[src/rtl/s2f_count_capture_ctrl.sv]
// s2f_count_capture_ctrl: fast-domain qualifier for a slow-domain counter bus.
// Synchronises the slow update toggle and waits a settle window. It then
// captures the counter once per update and checks +1 continuity between captures.
// Optional feature macro: S2F_GRAY_DECODE_EN. When it is defined, src_count_i
// is Gray coded and is decoded to binary before capture and check.
module s2f_count_capture_ctrl #(
   parameter int unsigned WIDTH         = 4,
   parameter int unsigned SYNC_STAGES   = 2,
   parameter int unsigned SETTLE_CYCLES = 1,
   parameter int unsigned ERRCNT_W      = 8
) (
   input  logic                clk,
   input  logic                reset,
   input  logic                src_toggle_i,
   input  logic [WIDTH-1:0]    src_count_i,
   input  logic                capture_en_i,
   input  logic                clr_err_i,
   output logic [WIDTH-1:0]    count_out_o,
   output logic                count_valid_o,
   output logic                busy_o,
   output logic                seq_err_o,
   output logic                overrun_o,
   output logic [ERRCNT_W-1:0] err_count_o
);

   localparam int unsigned    CNT_W       = 4;
   localparam bit             NO_SETTLE   = (SETTLE_CYCLES == 0);
   localparam logic [CNT_W-1:0] SETTLE_LOAD =
      NO_SETTLE ? '0 : CNT_W'(SETTLE_CYCLES - 1);

   typedef enum logic {IDLE, SETTLE} state_t;

   state_t                  state_q;
   logic [SYNC_STAGES-1:0]  sync_q;
   logic                    hist_q;
   logic [CNT_W-1:0]        settle_cnt_q;
   logic                    first_q;
   logic [WIDTH-1:0]        count_out_q;
   logic                    count_valid_q;
   logic                    busy_q;
   logic                    seq_err_q,   seq_err_d;
   logic                    overrun_q,   overrun_d;
   logic [ERRCNT_W-1:0]     err_cnt_q,   err_cnt_d;

   logic [WIDTH-1:0]        src_bin_c;
   logic [WIDTH-1:0]        expect_c;
   logic                    edge_c;
   logic                    in_settle_c;
   logic                    cap_c;
   logic                    err_c;
   logic                    ovr_c;

   // Source value as seen by capture/check logic
`ifdef S2F_GRAY_DECODE_EN
   always_comb begin
      src_bin_c = '0;
      for (int i = 0; i < int'(WIDTH); i++) begin
         src_bin_c[i] = ^(src_count_i >> i);
      end
   end
`else
   assign src_bin_c = src_count_i;
`endif

   assign edge_c      = sync_q[SYNC_STAGES-1] ^ hist_q;
   assign in_settle_c = (state_q == SETTLE);
   assign expect_c    = count_out_q + WIDTH'(1);
   assign cap_c       = capture_en_i &&
                        ((!in_settle_c && edge_c && NO_SETTLE) ||
                         (in_settle_c && (settle_cnt_q == '0)));
   assign err_c       = cap_c && !first_q && (src_bin_c != expect_c);
   assign ovr_c       = in_settle_c && edge_c;

   // Toggle synchroniser and edge history; runs regardless of capture_en_i
   always_ff @(posedge clk) begin
      if (reset) begin
         sync_q <= '0;
         hist_q <= 1'b0;
      end else begin
         sync_q <= {sync_q[SYNC_STAGES-2:0], src_toggle_i};
         hist_q <= sync_q[SYNC_STAGES-1];
      end
   end

   // Capture sequencer: IDLE waits for an edge, SETTLE counts down to capture
   always_ff @(posedge clk) begin
      if (reset) begin
         state_q       <= IDLE;
         settle_cnt_q  <= '0;
         first_q       <= 1'b1;
         count_out_q   <= '0;
         count_valid_q <= 1'b0;
         busy_q        <= 1'b0;
      end else begin
         count_valid_q <= cap_c;
         if (cap_c) begin
            count_out_q <= src_bin_c;
            first_q     <= 1'b0;
         end
         case (state_q)
            IDLE: begin
               if (!capture_en_i) begin
                  first_q <= 1'b1;
               end else if (edge_c && !NO_SETTLE) begin
                  state_q      <= SETTLE;
                  settle_cnt_q <= SETTLE_LOAD;
                  busy_q       <= 1'b1;
               end
            end
            SETTLE: begin
               if (!capture_en_i) begin
                  state_q <= IDLE;
                  busy_q  <= 1'b0;
                  first_q <= 1'b1;
               end else if (settle_cnt_q == '0) begin
                  state_q <= IDLE;
                  busy_q  <= 1'b0;
               end else begin
                  settle_cnt_q <= settle_cnt_q - CNT_W'(1);
               end
            end
            default: begin
               state_q <= IDLE;
               busy_q  <= 1'b0;
            end
         endcase
      end
   end

   // Sticky flags and saturating counter; a new event beats a same-cycle clear
   always_comb begin
      seq_err_d = seq_err_q;
      overrun_d = overrun_q;
      err_cnt_d = err_cnt_q;
      if (clr_err_i) begin
         seq_err_d = 1'b0;
         overrun_d = 1'b0;
         err_cnt_d = '0;
      end
      if (err_c) begin
         seq_err_d = 1'b1;
         if (clr_err_i)
            err_cnt_d = ERRCNT_W'(1);
         else if (err_cnt_q != '1)
            err_cnt_d = err_cnt_q + ERRCNT_W'(1);
      end
      if (ovr_c) begin
         overrun_d = 1'b1;
      end
   end

   // Error state registers
   always_ff @(posedge clk) begin
      if (reset) begin
         seq_err_q <= 1'b0;
         overrun_q <= 1'b0;
         err_cnt_q <= '0;
      end else begin
         seq_err_q <= seq_err_d;
         overrun_q <= overrun_d;
         err_cnt_q <= err_cnt_d;
      end
   end

   assign count_out_o   = count_out_q;
   assign count_valid_o = count_valid_q;
   assign busy_o        = busy_q;
   assign seq_err_o     = seq_err_q;
   assign overrun_o     = overrun_q;
   assign err_count_o   = err_cnt_q;

endmodule

[config.mk]
export PLATFORM = asap7
export DESIGN_NAME = s2f_count_capture_ctrl
export DESIGN_NICKNAME = d
export VERILOG_FILES = /design/src/rtl/s2f_count_capture_ctrl.sv
export SDC_FILE = /design/constraint.sdc
export NUM_CORES = 1
export LEC_CHECK = 0
export ABC_AREA = 0
export BUFFER_PORTS_ARGS = -buffer_cell BUFx2_ASAP7_75t_R
export CORE_UTILIZATION = 45
export CORNER = TC
export CTS_BUF_LIST = BUFx2_ASAP7_75t_R BUFx4_ASAP7_75t_R BUFx8_ASAP7_75t_R
export DETAILED_ROUTE_END_ITERATION = 16
export PLACE_DENSITY = 0.65
export SETUP_SLACK_MARGIN = 2.0
export SYNTH_ARGS = -nofsm -noshare
export SYNTH_HDL_FRONTEND = slang
export SYNTH_SLANG_ARGS = --single-unit
[constraint.sdc]
# times in ps, capacitances in fF
create_clock -name clk -period 505 [get_ports clk]
set_input_delay 75.75 -clock clk [delete_from_list [all_inputs] [get_ports clk]]
set_output_delay 75.75 -clock clk [all_outputs]
set_load 5 [all_outputs]
# == Word-level counts from Yosys, hierarchy flattened ==
# Cells that the tools add are included.
# word_totals
ff_bits,25
inputBits,9
output_inout_bits,16
# classes
add_sub_neg,3
n_eq_ne,8
muxes,24
n_bitwise,2
reduce_logical,11
# ops
op,count
$mux 8,4
$mux 4,4
$mux 1,13
$add 8x1->8 const B,1
$ne 2x2->1 const B,4
$ne 8x8->1 const B,1
$pmux 4 s2,1
$logic_and 1x1->1,5
$add 4x1->4 const B,1
$logic_not 4->1,1
$ne 4x4->1,1
$pmux 1 s2,2
$reduce_and 4->1,1
$reduce_bool 2->1,2
$sub 4x1->4 const B,1
$ne 3x2->1 const B,1
$reduce_and 3->1,1
$ne 2x1->1 const B,1
$logic_not 1->1,1
$not 1->1,1
$xor 1x1->1,1

# == Longest topological paths before layout ==
# Gate-level depths: netlist (run 1).
# logic_depth
depth_word,6
ltp_mapped,7
ltp_nobuf,5

# == Worst setup path before layout (run 1) ==
# Ideal clock, no wire load.
# synth_path
path_kind,register to register
startpoint,register count_out_q[2] (netlist: count_out_o[2])
endpoint,register err_cnt_q[6] (netlist: err_count_o[6])
setup_time_ps,20.3
arrival_ps,241.9
setup_slack_ps,242.8
stages_incl_launch_ff,7
cell_sequence,DFFHQNx1 -> INVx1 -> OR4x1 -> AO32x1 -> BUFx6f -> NAND3x1 -> OA211x2
# synth_between
elab_chain_cells,4
# synth_lines
item,line,text
from (decl),38,logic [WIDTH-1:0] count_out_q;
from (signal assigned),97,count_out_q <= src_bin_c;
$add 4x1->4,67,assign expect_c = count_out_q + WIDTH'(1);
$ne 4x4->1,71,assign err_c = cap_c && !first_q && (src_bin_c != expect_c);
$logic_and 1x1->1,71,
$mux 8,140,if (err_c) begin
to (signal assigned),161,err_cnt_q <= err_cnt_d;
to (decl),43,"logic [ERRCNT_W-1:0] err_cnt_q, err_cnt_d;"
# No other way between the ends.
# A chain may end at the register's enable or synchronous reset.

# == Worst setup path after layout (run 1) ==
# layout_path
startpoint,register count_out_q[0] (netlist: count_out_o[0])
endpoint,register err_cnt_q[0] (netlist: err_count_o[0])
# The elaborated chain is that of the path after synthesis.

==> results_dict.tcl, run 1 <==
set metrics [dict create \
    status "finished clean" \
    tns_ps 0 \
    fp.coreArea_um2 39.57 \
    syn_area_per_cell_um2 0.1269 \
    drt_pre_antenna_iters 3 \
    timing.hold.worst_path_depth 2 \
    tightestPinTransition_ps 116.3 \
    placed_cells_incl_taps 211 \
    placement_rows 23 \
    min-delay-start "src_toggle_i" \
    route.m3.wl_um 144 \
    hp_class "primary input to register" \
    drc_errors 0 \
    grt_first_pass_wirelength_um 515 \
    hold_buffers 0 \
    clk-insertion-delay-late_ps 52 \
    top_layer_used "M5" \
    rsz0062_at_grt "no" \
    floorplan.die_area_um2 71.18 \
    critPathKind "register to register" \
    global_placement_routability_congestion 0.4786 \
    numPortBuffers 24 \
    hold-path-endpoint "sync_q[0]$_SDFF_PP0_" \
    synth_seq_area_share_pct 39.09 \
    htreeDepth 1 \
    synth.yosys.warnings 1 \
    worst_ep_arrival_time_ps 346 \
    drt-total-wl_um 311 \
    hpwlAfterDp_um 242.5 \
    most_frequent_cells_in_the_layout "27 x INVx1_ASAP7_75t_R, 27 x BUFx2_ASAP7_75t_R, 25 x DFFHQNx1_ASAP7_75t_R" \
    drt_iter0_drcs 23 \
    post_drt_wl_per_cell_um 1.447 \
    timing.reg2reg.setup_slack_ps 200 \
    final_cells 215 \
    clkSinkCount 25 \
    initial_utilization_pct 47.13 \
    timing_hold_violations_final 0 \
    worst_setup_hold_path_clk_slew_ps 47 \
    max_clock_freq_ghz 3.275 \
    antenna_cells 0 \
    detailroute.wirelength.m4_um 27 \
    worstReg2RegStart "count_out_o[0]$_SDFFE_PP0P_" \
    netlist_area_um2 18.65 \
    gr_overflow_total 0 \
    drt-vias-per-instance 6.079 \
    skew_ps 4.957 \
    report.final.slew_viol_count 0 \
    start_kind "register" \
    timing.max_slew.rel_slack_pct 63.66 \
    timing.critical_path.required_ps 546 \
    max_cap_violations 0 \
    r2r_cells 5 \
    fillers 226 \
    worst_r2r_end "err_count_o[0]$_SDFF_PP0_" \
    largest_net_degree_at_the_start_of_global_routing 16 \
    synthDistinctLibCells 27 \
    layout.nets 179 \
    wirelength_m2_um 128 \
    dieHeight_um 8.437 \
    signed_area_change_from_the_synthesized_netlist_to_the_final_layout_pct 14.62 \
    multi_input_area_um2 9.506 \
    number_of_global_route_vias_before_repair 1205 \
    number_of_cells_produced_by_synthesis 147 \
    timing.critical_path.fanout_max 12 \
    layout-drive-gt1-share_pct 30.77 \
    cts_made_buffers 3 \
    maximum_root_to_sink_buffer_count 2 \
    die_w_um 8.437 \
    postSynthRegisterBits 25 \
    ant_nets 0 \
    post-route-util_pct 54.02 \
    clock-root-buffer "BUFx2_ASAP7_75t_R" \
    post_cts.resized_instances 0 \
    power_per_cell_area_nw_per_um2 4389 \
    cts_tree "built" \
    final.min_clock_period_ps 305.4 \
    critical_path.endpoint_type "register" \
    finalSetupViolCount 0 \
    register_area_um2 7.290 \
    io_pins 25 \
    syn-num-nets 156 \
    timing.final.crit_share_pct 60.47 \
    post_cts.repair.setup_buffers 0 \
    groute.usage.overall_pct 5.763 \
    vdd_drop_max_v 0.001544 \
    leakage_power_summed_over_all_cells_nw 18.76 \
    vias 1307 \
]
==> critical path: stages (launching register included) <==
cell and delay [ps]:
DFFHQNx1_ASAP7_75t_R 89, NOR3x1_ASAP7_75t_R 33, OR4x1_ASAP7_75t_R 41, AO32x1_ASAP7_75t_R 67
AND5x1_ASAP7_75t_R 46, AOI211x1_ASAP7_75t_R 14
==> Yosys cell counts (all sizes together) <==
master / count / area, um^2
AO221: 1 / 0.1458
OR3: 8 / 0.6998
NAND2: 9 / 0.8456
AOI211: 3 / 0.5249
BUF: 6 / 0.6707
AO21: 5 / 0.4374
AND2: 6 / 0.5249
NAND3: 5 / 0.8019
AOI21: 4 / 0.4666
OA21: 2 / 0.2041
XOR2: 2 / 0.3208
OR2: 5 / 0.4374
AO22: 1 / 0.1312
INV: 27 / 1.181
OR4: 4 / 0.4082
AND4: 3 / 0.3062
DFFHQN: 25 / 7.290
NOR3: 1 / 0.1604
XNOR2: 1 / 0.1750
AND3: 8 / 0.6998
NOR2: 8 / 0.6998
AND5: 2 / 0.2333
OA211: 8 / 0.9331
AO32: 3 / 0.3499
==> metal layers <==
metal	GRT usage [%]	vias to the layer above
M5	2.394	0
M7	0	-
M3	11.02	53
M6	0	0
M1	-	540
M4	2.221	13
M2	12.64	701
==> state kept, by name, summed over array words and instances, names as in the netlist <==
signal         cells
err_count_o        8
count_out_o        4
settle_cnt_q       4
sync_q             2
busy_o             1
count_valid_o      1
first_q            1
hist_q             1
in_settle_c        1
overrun_o          1
seq_err_o          1
==> stage by stage <==
stage	setup WS, ps	cell area (um^2)	hold slack, ps	power, mW
after detailed placement	191.2	21.07	50.02	0.07001
after global routing	191.7	21.37	30.03	0.09638
final	199.6	21.37	33.60	0.09381
after floorplan	242.8	18.65	48.86	0.06789
after CTS	201.0	21.37	32.49	0.09432
after global placement	196.5	21.07	49.61	0.06994
==> power breakdown <==
part / total, mW / internal [mW] / leakage (nW) / switching, mW
combinational: 0.00774 / 0.00301 / 13.0 / 0.00471
clock: 0.0266 / 0.00721 / 0.307 / 0.0193
sequential: 0.0595 / 0.0588 / 5.48 / 0.000678
total: 0.0938 / 0.0691 / 18.8 / 0.0247
==> kinds of logic after synthesis <==
family / Yosys count / synth area share [%]
buffers and inverters: 33 / 9.930
DFF: 25 / 39.09
xor gates and xnor gates: 3 / 2.658
and+or+nand+nor: 59 / 31.20
AOI/OAI and AO/OA: 27 / 17.12
==> worst max-delay path by stage <==
stage                                 to                         from  cells after the start  slack (ps)
6_report       err_count_o[0]$_SDFF_PP0_  count_out_o[0]$_SDFFE_PP0P_                      5         200
5_1_grt        err_count_o[0]$_SDFF_PP0_  count_out_o[0]$_SDFFE_PP0P_                      5         192
4_1_cts        err_count_o[0]$_SDFF_PP0_  count_out_o[0]$_SDFFE_PP0P_                      5         201
3_5_place_dp   err_count_o[3]$_SDFF_PP0_               src_count_i[3]                      6         191
3_3_place_gp   err_count_o[3]$_SDFF_PP0_               src_count_i[3]                      6         196
2_1_floorplan  err_count_o[6]$_SDFF_PP0_  count_out_o[2]$_SDFFE_PP0P_                      6         243
==> final cells by class <==
| class | count | share of cell area (%) |
|---|---|---|
| multi-input cells | 89 | 44.47 |
| flip-flops and latches | 25 | 34.11 |
| repair buffers | 24 | 8.186 |
| well taps | 46 | 6.276 |
| inverters | 27 | 5.525 |
| clock buffers | 3 | 1.023 |
| clock inverters | 1 | 0.4093 |
Note: power is estimated with default switching activity, not from simulation.
==> run 2: changes to the inputs <==
--- a/config.mk
+++ b/config.mk
@@ -11,7 +11,7 @@
 export CORNER = TC
 export CTS_BUF_LIST = BUFx2_ASAP7_75t_R BUFx4_ASAP7_75t_R BUFx8_ASAP7_75t_R
 export DETAILED_ROUTE_END_ITERATION = 16
-export PLACE_DENSITY = 0.65
+export PLACE_DENSITY = 0.67
 export SETUP_SLACK_MARGIN = 2.0
 export SYNTH_ARGS = -nofsm -noshare
 export SYNTH_HDL_FRONTEND = slang
==> constraint.sdc (replaced) <==
# times in ps, capacitances in fF
create_clock -name clk -period 265 [get_ports clk]
set_input_delay 39.75 -clock clk [delete_from_list [all_inputs] [get_ports clk]]
set_output_delay 39.75 -clock clk [all_outputs]
set_load 5 [all_outputs]
==> run 2 against run 1 <==
Net effect:
- final cell count increased by 5.1%
- non-clock buffer count is 11 higher
- die area stayed put
- highest routed layer unchanged
==> results_dict.tcl, run 2 (synthesized netlist as in run 1, its figures left out) <==
set metrics [dict create \
    initial_utilization_pct 47.13 \
    cts_tree "built" \
    antenna_cells 0 \
    worst_setup_hold_path_clk_slew_ps 46 \
    post-route-util_pct 57.04 \
    timing.hold.worst_path_depth 2 \
    drt_iter0_drcs 15 \
    timing.reg2reg.setup_slack_ps 5 \
    drt-total-wl_um 332 \
    drt_pre_antenna_iters 2 \
    fp.coreArea_um2 39.57 \
    most_frequent_cells_in_the_layout "28 x BUFx2_ASAP7_75t_R, 27 x INVx1_ASAP7_75t_R, 25 x DFFHQNx1_ASAP7_75t_R" \
    worstReg2RegStart "count_out_o[1]$_SDFFE_PP0P_" \
    tns_ps 0 \
    gr-usage-m4_pct 2.461 \
    fillers 230 \
    layout.nets 190 \
    largest_register_ff_count 8 \
    maximum_root_to_sink_buffer_count 2 \
    placement_rows 23 \
    timing.critical_path.fanout_max 6 \
    drc_errors 0 \
    io_pins 25 \
    finalSetupViolCount 0 \
    floorplan.die_area_um2 71.18 \
    timing.critical_path.required_ps 301 \
    worst_ep_arrival_time_ps 297 \
    ant_nets 0 \
    number_of_global_route_vias_before_repair 1275 \
    vdd_drop_max_v 0.002629 \
    layout.cell_area.non_filler_um2 22.57 \
    start_kind "register" \
    drt-vias-per-instance 6.040 \
    post_drt_wl_per_cell_um 1.469 \
    critical_path.endpoint_type "register" \
    cts_made_buffers 3 \
    clkSinkCount 25 \
    report.final.slew_viol_count 0 \
    gr_overflow_total 0 \
    final.min_clock_period_ps 260.4 \
    grt_first_pass_wirelength_um 554 \
    timing.final.crit_share_pct 98.25 \
    timing_hold_violations_final 0 \
    skew_ps 4.825 \
    vias 1365 \
    worst_r2r_end "err_count_o[0]$_SDFF_PP0_" \
    multi_input_area_um2 9.696 \
    timing.max_slew.rel_slack_pct 79.84 \
    power_per_cell_area_nw_per_um2 7992 \
    global_placement_routability_congestion 0.4927 \
    largest_net_degree_at_the_start_of_global_routing 16 \
    clock-root-buffer "BUFx2_ASAP7_75t_R" \
    signed_area_change_from_the_synthesized_netlist_to_the_final_layout_pct 21.03 \
    most_common_cell_after_layout_fill_and_taps_aside "BUFx2_ASAP7_75t_R" \
    tightestPinTransition_ps 64.51 \
    max_clock_freq_ghz 3.841 \
    numPortBuffers 24 \
    critPathCapture "err_count_o[0]$_SDFF_PP0_" \
    clk-insertion-delay-late_ps 52 \
    fin_hold_ws_ps 10.82 \
    launching_element_of_the_worst_setup_path "count_out_o[1]$_SDFFE_PP0P_" \
    leakage_power_summed_over_all_cells_nw 21.13 \
    r2r_cells 7 \
    hp_class "primary input to register" \
    die_w_um 8.437 \
    htreeDepth 1 \
    status "finished clean" \
    critPathKind "register to register" \
    register_area_um2 7.290 \
    grtUsagem2_pct 12.94 \
    dieHeight_um 8.437 \
    max_cap_violations 0 \
    grt_util_m3_pct 12.09 \
    placed_area_um2 21.74 \
    hpwlAfterDp_um 257.7 \
    grt-busiest-layer "M2" \
    rsz0062_at_grt "yes" \
    groute.usage.overall_pct 6.077 \
    layout-drive-gt1-share_pct 36.11 \
]
run 2: cell types whose count changed in the layout (fill, tap and decap cells not counted), sizes merged:
cell	change
BUF	+11
run 2: stage by stage:
stage               total power [mW]  setup slack (ps)  instances
finish                        0.1804             4.635        226
floorplan                     0.1294             2.821        147
global placement              0.1340             7.084        218
CTS                           0.1805             2.117        224
global route                  0.1841            -1.047        226
detailed placement            0.1342             4.004        218
run 2: worst min-delay path by stage:
stage                                     from                endpoint  slack (ps)
after floorplan                   src_toggle_i    sync_q[0]$_SDFF_PP0_          46
after global placement    sync_q[0]$_SDFF_PP0_    sync_q[1]$_SDFF_PP0_          50
after detailed placement  sync_q[0]$_SDFF_PP0_    sync_q[1]$_SDFF_PP0_          51
after CTS                                reset  seq_err_o$_SDFFE_PP0P_          10
after global routing                     reset  seq_err_o$_SDFFE_PP0P_          11
final                                    reset  seq_err_o$_SDFFE_PP0P_          11
run 2: layout make-up:
cell class | instances | area share, %
clock buffers | 3 | 0.9690
well taps | 46 | 5.943
clock inverters | 1 | 0.3876
repair buffers | 35 | 12.21
multi-input cells | 89 | 42.96
inverters | 27 | 5.233
flip-flops and latches | 25 | 32.30
run 2: power breakdown:
| part | internal (mW) | total [mW] | switching [mW] |
|---|---|---|---|
| Sequential | 0.112 | 0.113 | 0.00110 |
| Combinational | 0.00705 | 0.0167 | 0.00964 |
| Clock | 0.0137 | 0.0504 | 0.0367 |
run 2: metal layers:
layer	part of all wire, %	wire length (um)
M7	0	0
M3	47	156
M4	9.6	32
M5	3.3	11
M6	0	0
M2	39	131
run 2: worst max-delay path, cell delays in order (launching register included):
cell and delay, ps:
DFFHQNx1_ASAP7_75t_R 75, BUFx3_ASAP7_75t_R 27, NOR2x1_ASAP7_75t_R 9, OR4x1_ASAP7_75t_R 34, AO32x1_ASAP7_75t_R 36, BUFx6f_ASAP7_75t_R 24, AND5x2_ASAP7_75t_R 23, AOI211x1_ASAP7_75t_R 14
run 2: timing repair:
action	4_1_cts	5_1_grt
pin swaps	0	6
setup buffers	1	1
gates resized for setup	1	2
setup endpoints to repair	3	6
hold endpoints to repair	1	0
cloned	0	1
hold buffers	1	0
